<file path="src/rtl/lm_sm_sequencer.sv">
// lm_sm_sequencer: expands an LM/SM instruction into one register transfer per
// selected bit of the imm8 mask. The lowest-numbered register goes first, and
// addresses count up from the base.
// Ports:
//   clk, reset            - clock, synchronous active-high reset
//   start, is_sm          - instruction valid in RR / SM (1) vs LM (0)
//   reg_list, base_addr   - register mask and starting word address
//   hold                  - downstream stall, freezes the sequencer
//   busy, stall_fetch     - RUN indicator / front-end freeze
//   seq_valid/reg/addr    - one transfer issued this cycle
//   seq_regwrite/memwrite - LM / SM transfer qualifiers
//   seq_pc_write          - LM transfer into R7
//   lm_fwd                - Rs-forwarding enable (low while sequencing)
//   done                  - completion pulse
module lm_sm_sequencer (
   input  logic        clk,
   input  logic        reset,
   input  logic        start,
   input  logic        is_sm,
   input  logic [7:0]  reg_list,
   input  logic [15:0] base_addr,
   input  logic        hold,
   output logic        busy,
   output logic        stall_fetch,
   output logic        seq_valid,
   output logic [2:0]  seq_reg,
   output logic [15:0] seq_addr,
   output logic        seq_regwrite,
   output logic        seq_memwrite,
   output logic        seq_pc_write,
   output logic        lm_fwd,
   output logic        done
);

   localparam int unsigned DW = 16;
   localparam int unsigned IW = 3;
   localparam int unsigned LW = 8;

   localparam logic [0:0] ST_IDLE = 1'b0;
   localparam logic [0:0] ST_RUN  = 1'b1;

   logic [0:0]    state_q, state_d;
   logic [LW-1:0] rem_list, rem_list_d;
   logic [DW-1:0] addr_q, addr_d;
   logic          sm_q, sm_d;

   logic          run;
   logic          advance;
   logic [LW-1:0] rem_clr;
   logic [IW-1:0] low_idx;

   // State registers
   always_ff @(posedge clk) begin
      if (reset) begin
         state_q  <= ST_IDLE;
         rem_list <= '0;
         addr_q   <= '0;
         sm_q     <= 1'b0;
      end else begin
         state_q  <= state_d;
         rem_list <= rem_list_d;
         addr_q   <= addr_d;
         sm_q     <= sm_d;
      end
   end

   // Lowest set bit of the remaining mask; the mask with that bit removed
   always_comb begin
      low_idx = '0;
      for (int i = LW - 1; i >= 0; i--) begin
         if (rem_list[i]) low_idx = IW'(i);
      end
      rem_clr = rem_list & (rem_list - LW'(1));
   end

   // Next state and outputs
   always_comb begin
      state_d      = state_q;
      rem_list_d   = rem_list;
      addr_d       = addr_q;
      sm_d         = sm_q;
      run          = (state_q == ST_RUN);
      advance      = run && !hold;
      busy         = run;
      lm_fwd       = !run;
      seq_valid    = advance && (rem_list != '0);
      seq_reg      = low_idx;
      seq_addr     = addr_q;
      seq_regwrite = seq_valid && !sm_q;
      seq_memwrite = seq_valid && sm_q;
      seq_pc_write = seq_valid && !sm_q && (low_idx == IW'(7));
      // At most one bit left means this is the final cycle of the sequence
      done         = advance && (rem_clr == '0);
      stall_fetch  = (!run && start) || (run && !done);

      if (!run) begin
         if (start) begin
            rem_list_d = reg_list;
            addr_d     = base_addr;
            sm_d       = is_sm;
            state_d    = ST_RUN;
         end
      end else if (advance) begin
         rem_list_d = rem_clr;
         if (seq_valid) addr_d = addr_q + DW'(1);
         if (done) state_d = ST_IDLE;
      end
   end

endmodule

</file>
<file path="config.mk">
export PLATFORM = ihp-sg13g2
export DESIGN_NAME = lm_sm_sequencer
export DESIGN_NICKNAME = d
export VERILOG_FILES = /design/src/rtl/lm_sm_sequencer.sv
export SDC_FILE = /design/constraint.sdc
export NUM_CORES = 1
export LEC_CHECK = 0
export BUFFER_PORTS_ARGS = -buffer_cell sg13g2_buf_2
export CORE_MARGIN = 30
export CORE_UTILIZATION = 49
export CTS_CLUSTER_DIAMETER = 120
export DETAILED_ROUTE_END_ITERATION = 8
export PLACE_DENSITY_LB_ADDON = 0.2
export SLEW_MARGIN = 25
export SYNTH_ARGS = -nofsm -noshare
export SYNTH_HDL_FRONTEND = slang
export SYNTH_SLANG_ARGS = --single-unit
</file>
<file path="constraint.sdc">
create_clock -name clk -period 1.1 [get_ports clk]
set_input_delay 0.11 -clock clk [delete_from_list [all_inputs] [get_ports clk]]
set_output_delay 0.11 -clock clk [all_outputs]
set_load 0.01 [all_outputs]
</file>
### After elaboration in Yosys (flattened, before gate mapping)

Index checks and enable logic that the tools add are counted.

* add/subtract/negate cells: 2
* eq/ne operators: 3
* muxes and demuxes: 19
* bitwise operators: 2
* reduce and logical (&&, ||, !) cells: 19

Operators with widths (number)
* 2-to-1 mux 16 bit: 4
* 2-to-1 mux 3 bit: 8
* 2-to-1 mux 8 bit: 3
* adder 16 x 1 -> 16 bit (second input constant): 1
* AND 8 bit: 1
* logical AND 1 bit: 8
* zero test 8 bit: 1
* nonzero test 8 bit: 1
* subtractor 8 x 1 -> 8 bit (second input constant): 1
* zero test 1 bit: 4
* 2-to-1 mux 1 bit: 4
* AND reduction 2 bit: 2
* == test 3 bit (second input constant): 1
* AND reduction 3 bit: 1
* != test 2 x 1 -> 1 bit (second input constant): 1
* != test 2 bit (second input constant): 1
* nonzero test 2 bit: 1
* logical OR 1 bit: 1
* NOT 1 bit: 1

* bits in registers: 26
* bits of input ports: 29
* output and inout port bits: 27
* logic and storage cells: 49

### Depth between registers and ports, before layout

Gate-level depths: netlist (run 1).

* depth after elaboration: 10
* depth in mapped cells: 8
* depth with buffers taken out: 6

### Worst setup path before layout (run 1)

Ideal clock, no wire load.

* kind: register -> output
* start: reg rem_list[0]
* end: out stall_fetch
* arrival: 0.966 ns
* data required time: 0.990 ns
* setup slack: 0.024 ns
* stages on the path, launching flop included: 6
* buffers on the path: 0
* cell sequence: dfrbpq_1 > or4_1 > nor3_1 > a21oi_1 > nor3_1 > nor2_1

* word-level cells in the longest chain between the ends: 7

RTL lines
* start: declaration: RTL line 43 `logic [LW-1:0] rem_list, rem_list_d;`
* start signal: assignment: RTL line 61 `rem_list <= rem_list_d;`
* subtractor 8 x 1 -> 8 bit: RTL line 73 `rem_clr = rem_list & (rem_list - LW'(1));`
* AND 8 bit (*): RTL line 73
* zero test 8 bit (*): RTL line 93 `done = advance && (rem_clr == '0);`
* logical AND 1 bit (*): RTL line 93
* net done: RTL line 32 `output logic done`
* zero test 1 bit (*): RTL line 94 `stall_fetch = (!run && start) || (run && !done);`
* logical AND 1 bit (*): RTL line 94
* logical OR 1 bit (*): RTL line 94
* end: declaration: RTL line 24 `output logic stall_fetch,`

The timed path passes the listed nets; every way through them passes the cells marked *.

### Final worst setup path (run 1)

* start: reg rem_list[2]
* end: out stall_fetch

* word-level cells in the longest chain between the ends: 7

RTL lines (RTL line)
* subtractor 8 x 1 -> 8 bit: 73
* AND 8 bit (*): 73
* zero test 8 bit (*): 93
* logical AND 1 bit (*): 93
* zero test 1 bit (*): 94
* logical AND 1 bit (*): 94
* logical OR 1 bit (*): 94

Every way passes the cells marked *; elsewhere a longest branch is shown, timed or not.

==> metrics.txt, run 1 <==
status finished, violations left; violated checks negative setup slack; crit start category flop; critical path fanouts, max 5; row cnt 21; hold_sp reg_list[4]; tap cells 0; Total GRT Usage 5.68%; placer congestion estimate 0.524; first-pass GRT wire length 12900 um; grt total ovfl 0; Period Utilization, post-route 116%; RSZ-0062 raised after global routing yes; clock root buffer buf_4; register area share after synthesis 38.9%; ANT cells 0; Worst EP required 0.99 ns; Clk Latency, worst-skew pair 0.20 ns; IO Pins 56; data arrival time of the worst path 1.17 ns; sequential share of power 59.2%; max-slew violations 0; initial DRC count 127; Worst Hold Class in2reg; largest net degree at the start of global routing 9; vias in the first global route 2112; Starting Density 50.8%; die height 142 um; Worst setup startpoint rem_list[2]; worst r2r src rem_list[2]; ranking of synthesized cells by area dfrbpq_1, o21ai_1, a21oi_1; Final setup viols 23; Via density 5.47; Critical Path End Type primary output; share of the synthesized area in the top cell type 38.9%; PD cells 519 nW/um^2; via count 2079; Worst VDD drop 0.00530 V; DRC violations left 0; synth unique cells 34; Routed Antenna Nets 0; Synth warnings 1; Internal 1.82 mW; relative slew slack 87.9%; I/O Buffers 55; worst slack at placement -0.0484 ns; Final Hold Vio Count 0; CTS tree built; Setup TNS -1.13 ns; final worst setup slack -0.178 ns; fin util 71.1%; nets@finish 409; Max Cap Viol 0; die span in x 142 um; fin crit period 1.28 ns; area leader, netlist dfrbpq_1; CTS buffer count 5; Routed WL 8610 um; area grow syn2layout 39.9%; worst-margin pin slew 0.302 ns; Tot Pwr 2.38 mW; final clock skew 0.00684 ns; post-DP HPWL 6810 um; synthesized area 3270 um^2; net switching power 0.558 mW; Clock power frac 16.3%; clock slew at reported path FFs 0.05 ns; Leakage 139 nW; share of layout cells above drive strength 1 29.5%; critical path class reg2out; Mapped Cells 238; Synth Area per Inst 13.8 um^2; Clock Sink Count 26; pins over their fanout limit 0; core area 6440 um^2; Switching Fraction 23.5%; WL/cell 22.6 um; fmax 783 MHz; die area 20100 um^2; Logic pwr share 24.6%; Max clock buf depth 2; Fillers 343; initial antenna violation count 0; DRT Pass-1 Iters 5; Clock H-tree levels 2; #FFs+latches synth 26
registers in the layout (all words and copies together), names as in the netlist:
signal    cells
seq_addr     16
rem_list      8
busy          1
sm_q          1
cell type report:
type	instances	area, um^2	share of cell area (%)
timing repair buffer	125	1150	25.1
clock inverter	2	10.9	0.238
tie	26	189	4.12
sequential	26	1290	28.2
clock buffer	5	72.6	1.58
inverter	9	58.1	1.27
multi-input combinational	187	1810	39.5
power groups by stage:
stage          registers, mW  logic, mW  clock network (mW)
2_1_floorplan           1.43      0.277                   0
3_3_place_gp            1.41      0.500                   0
3_5_place_dp            1.42      0.507                   0
4_1_cts                 1.40      0.531               0.394
5_1_grt                 1.41      0.643               0.423
6_report                1.41      0.584               0.387
per-stage QoR:
stage | hold WS (ns) | area [um^2] | instances
final | 0.0903 | 4580 | 380
after global routing | 0.0925 | 4580 | 380
after CTS | 0.0827 | 4380 | 367
after detailed placement | 0.291 | 4160 | 349
after global placement | 0.283 | 4160 | 349
after floorplan | 0.216 | 3450 | 263
worst max-delay path, cell delays in order (launching register included):
cell and delay [ns]:
dfrbpq_2 0.20, or4_1 0.27, o21ai_1 0.12, a21oi_1 0.10, nor3_2 0.15, nor2_1 0.06
buf_2 0.09
synthesized netlist by cell type:
cell	instances
and4_1	3
nor2_1	21
nor2_2	1
inv_2	1
or3_1	1
or4_1	1
and3_1	1
nand2_2	1
nand3_1	4
dfrbpq_1	26
nand2b_1	2
nor3_1	13
tiehi	1
a22oi_1	6
buf_8	4
or2_1	5
and2_1	14
a21o_2	1
a21o_1	3
a21oi_1	27
inv_1	7
buf_2	2
mux2_1	2
nor4_2	2
nand3b_1	1
o21ai_1	39
buf_1	8
a221oi_1	2
nor2b_1	11
buf_4	1
inv_4	1
nand4_1	5
nor4_1	1
nand2_1	20
cell families (layout without fill, tap and decap cells):
logic type / count (synthesis) / count (layout) / share of synthesized area (%)
compound gates: 78 / 78 / 22.8
mux: 2 / 2 / 1.11
flops: 26 / 26 / 38.9
simple gates: 107 / 107 / 29.6
other cells: 1 / 26 / 0.222
buf+inv: 24 / 141 / 7.37
cells in the final DEF, fill, tap and decap left out:
master,instances
nor3_1,11
dfrbpq_2,9
tiehi,26
nand3b_1,1
buf_8,6
a21o_1,3
buf_4,7
a21oi_1,23
buf_1,46
nand4_1,5
nand2_2,2
and3_1,1
or3_1,1
and4_1,2
nor4_2,3
nand3_1,4
a22oi_1,6
buf_2,71
nand2_1,19
dfrbpq_1,17
nor2_2,3
or4_1,1
inv_2,2
nor3_2,2
a21oi_2,4
mux2_1,2
or2_1,5
a21o_2,1
nand2b_1,2
a221oi_1,2
nor2b_1,11
nor2_1,19
inv_4,1
and4_2,1
and2_1,14
o21ai_1,39
inv_1,8
final timing paths:
| kind | endpoint | slack, ns | depth (start not counted) |
|---|---|---|---|
| setup reg to reg | seq_addr[15] | -0.07 | 8 |
| setup / recovery | stall_fetch | -0.18 | 6 |
| hold / removal | rem_list[4] | 0.09 | 3 |
| hold reg to reg | seq_addr[5] | 0.30 | 2 |
per-layer routing:
metal	track usage, %	routed length [um]	part of all wire, %	vias up
Metal5	0	0	0	-
Metal1	-	-	-	1110
Metal3	9.50	3900	45	49
Metal4	0	238	2.8	0
Metal2	13.7	4470	52	920
repair_timing:
item,4_1_cts,5_1_grt
hold buffers,0,0
resized for setup,15,26
endpoints found under the setup margin,9,30
pin swaps,26,26
setup buffers,11,14
No activity file was read; power rests on OpenSTA's default activity.
==> inputs of run 2 (changes only) <==
--- a/config.mk
+++ b/config.mk
@@ -5,9 +5,10 @@
 export SDC_FILE = /design/constraint.sdc
 export NUM_CORES = 1
 export LEC_CHECK = 0
+export ABC_AREA = 1
 export BUFFER_PORTS_ARGS = -buffer_cell sg13g2_buf_2
 export CORE_MARGIN = 30
-export CORE_UTILIZATION = 49
+export CORE_UTILIZATION = 47
 export CTS_CLUSTER_DIAMETER = 120
 export DETAILED_ROUTE_END_ITERATION = 8
 export PLACE_DENSITY_LB_ADDON = 0.2
==> run 2 against run 1 <==
Compared with the run above:
- the flow still finishes with violations (negative setup slack)
- first-iteration DRC count is 8.7% lower
- sequential share of layout area is 1.7 points higher
- total power is 3.8% higher
==> metrics.txt, run 2 <==
worst slack at placement -0.330 ns (-0.282 ns); clock slew at reported path FFs 0.05 ns (about the same); IO Pins 56 (unchanged); net switching power 0.605 mW (+8.3%); tap cells 0 (unchanged); Internal 1.86 mW (+2.4%); RSZ-0062 raised after global routing yes; initial DRC count 116 (-8.7%); die span in x 139 um (-2.1%); Slowest-stage cell, CP dfrbpq_2; Clock power frac 15.6% (-0.7 points); initial antenna violation count 0 (unchanged); most common cell in the netlist a21oi_1; most frequent cells in the layout buf_2, buf_1, o21ai_1; Simple-Gate Fraction of Synth Area 20.0% (-9.6 points); final worst setup slack -0.341 ns (-0.163 ns); Worst EP required 1.17 ns (+0.18 ns); critical path fanouts, max 4 (-1); Leakage 124 nW (-11%); Tot Pwr 2.47 mW (+3.8%); Via density 5.02 (-8.2%); Routed WL 7780 um (-9.6%); post-DP HPWL 6180 um (-9.3%); pins over their fanout limit 0 (unchanged); Max clock buf depth 2 (unchanged); ANT cells 0 (unchanged); area leader, netlist dfrbpq_1; Routed Antenna Nets 0 (unchanged); Clock Sink Count 26 (unchanged); CTS buffer count 5 (unchanged); sequential share of power 58.5% (-0.7 points); area grow syn2layout 48.0%; Final Hold Vio Count 0 (unchanged); Final setup viols 23 (unchanged); Total GRT Usage 5.64% (-0.048 points); synthesized area 2920 um^2 (-11%); Synth Area per Inst 13.3 um^2 (-3.6%); CTS Hold Bufs 0 (unchanged); combined area of the multi-input logic cells 1450 um^2 (-20%); XOR/XNOR Fraction of Synth Area 0.498% (+0.50 points); die height 139 um (-2.1%); clock root buffer buf_4; via count 1853 (-11%); fin crit period 1.44 ns (+0.163 ns); multiplexer area fraction after synthesis 0% (-1.1 points); data arrival time of the worst path 1.51 ns (+0.34 ns); die area 19300 um^2 (-4.1%); Starting Density 49.3% (-1.5 points); post-synthesis compound-gate area fraction 26.2% (+3.4 points); max reg flops 16 (unchanged); Mapped Cells 220 (-7.6%); Synth warnings 1 (unchanged); Worst VDD drop 0.00380 V (-28%); row cnt 20 (-4.8%); largest family of logic cells by synthesized area compound AO/OA/AOI/OAI gates; first-pass GRT wire length 12300 um (-4.3%); PD cells 572 nW/um^2 (+10%); DRT Pass-1 Iters 4 (-1); Fin Hold WS 0.0879 ns (-0.00240 ns); crit start category flop; DRC violations left 0 (unchanged); ranking of synthesized cells by area dfrbpq_1, a21oi_1, o21ai_1; max-slew violations 0 (unchanged); Worst Hold Class in2reg; I/O Buffers 55 (unchanged); final clock skew 0.00321 ns (-0.00364 ns); relative slew slack 91.6% (+3.7 points); fin util 72.9% (+1.8 points); WL/cell 21.1 um (-6.9%); CTS tree built; synth unique cells 25 (-26%); synth cell count leaders a21oi_1, inv_1, o21ai_1; Synth Flop Type dfrbpq_1; commonest non-fill, non-tap cell in the layout buf_2; core area 5910 um^2 (-8.1%); Fillers 306 (-11%); Placed Area 3960 um^2 (-4.7%); Sequential Area 1290 um^2 (-0.14%); Clock H-tree levels 2 (unchanged); share of the synthesized area in the top cell type 43.7% (+4.8 points); Max Cap Viol 0 (unchanged); fmax 694 MHz (-11%); Logic pwr share 25.9% (+1.3 points); share of layout cells above drive strength 1 30.6% (+1.1 points); Clk Latency, worst-skew pair 0.19 ns (about the same); nets@finish 398 (-2.7%); placer congestion estimate 0.525 (+0.25%); worst-margin pin slew 0.211 ns (-0.0917 ns); register area share after synthesis 43.7% (+4.8 points); status finished, violations left; vias in the first global route 1963 (-7.1%); grt total ovfl 0 (unchanged); delay of the slowest critical-path stage 0.19 ns (-0.08 ns); violated checks negative setup slack; Switching Fraction 24.5% (+1.0 points); critical path class reg2reg; crit-path cells nand2_2 > nor3_2 > nand4_1 > buf_2 > nor3_2 > nand4_1 > nor3_2 > xor2_1 > o21ai_1 > a21oi_1; largest net degree at the start of global routing 9 (unchanged); Critical Path End Type flop; #FFs+latches synth 26 (unchanged); critical path's most frequent cell nor3_2; fin area 4310 um^2 (-5.8%); Period Utilization, post-route 131% (+15 points)
run 2: final cells by class:
| cell class | count | share of cell area (%) |
|---|---|---|
| clock inverter | 2 | 0.252 |
| timing repair buffer | 125 | 25.3 |
| multi-input combinational | 150 | 33.7 |
| sequential | 26 | 29.9 |
| clock buffer | 5 | 1.68 |
| tie | 26 | 4.37 |
| inverter | 35 | 4.88 |
run 2: per-layer routing:
metal	wire [um]	global-route usage, %	part of all wire, %
Metal5	0	0	0
Metal4	161	0	2.1
Metal3	3540	8.95	45
Metal2	4080	14.2	52
run 2: power groups by stage:
| stage | Clock [mW] | Sequential [mW] | Combinational (mW) |
|---|---|---|---|
| 2_1_floorplan | 0 | 1.47 | 0.293 |
| 3_3_place_gp | 0 | 1.45 | 0.549 |
| 3_5_place_dp | 0 | 1.45 | 0.556 |
| 4_1_cts | 0.394 | 1.44 | 0.615 |
| 5_1_grt | 0.430 | 1.45 | 0.714 |
| 6_report | 0.384 | 1.44 | 0.638 |
run 2: critical path: cells and delay by family, from the launching register on:
family	cells	cell delay [ns]
buffers and inverters	1	0.11
DFF	1	0.19
AOI/OAI and AO/OA	2	0.14
xor gates and xnor gates	1	0.15
and+or+nand+nor	6	0.73
run 2: final timing paths:
| check | cells after the start | slack (ns) | endpoint | from |
|---|---|---|---|---|
| max | 10 | -0.34 | seq_addr[14] | seq_addr[1] |
| min | 3 | 0.09 | seq_addr[10] | base_addr[10] |
| max reg2reg | 10 | -0.34 | seq_addr[14] | seq_addr[1] |
| min reg2reg | 2 | 0.32 | sm_q | sm_q |
run 2: repair_timing:
action / in CTS / in global routing
setup buffers: 22 / 7
gates resized for setup: 13 / 21
pin swaps: 10 / 15
endpoints found under the hold margin: 0 / 0
endpoints found under the setup margin: 21 / 26
run 2: cell families (layout without fill, tap and decap cells):
kind of cell | Yosys count | after routing
AO/OA/AOI/OAI | 79 | 79
XOR/XNOR | 1 | 1
buffers and inverters | 43 | 167
flip-flops | 26 | 26
other | 1 | 26
AND/OR/NAND/NOR | 70 | 70
run 2: metrics by stage:
step | TNS, ns | cells
finish | -4.34 | 369
global route | -7.02 | 369
CTS | -3.90 | 372
detailed placement | -1.82 | 344
global placement | -1.15 | 344
floorplan | -0.882 | 245
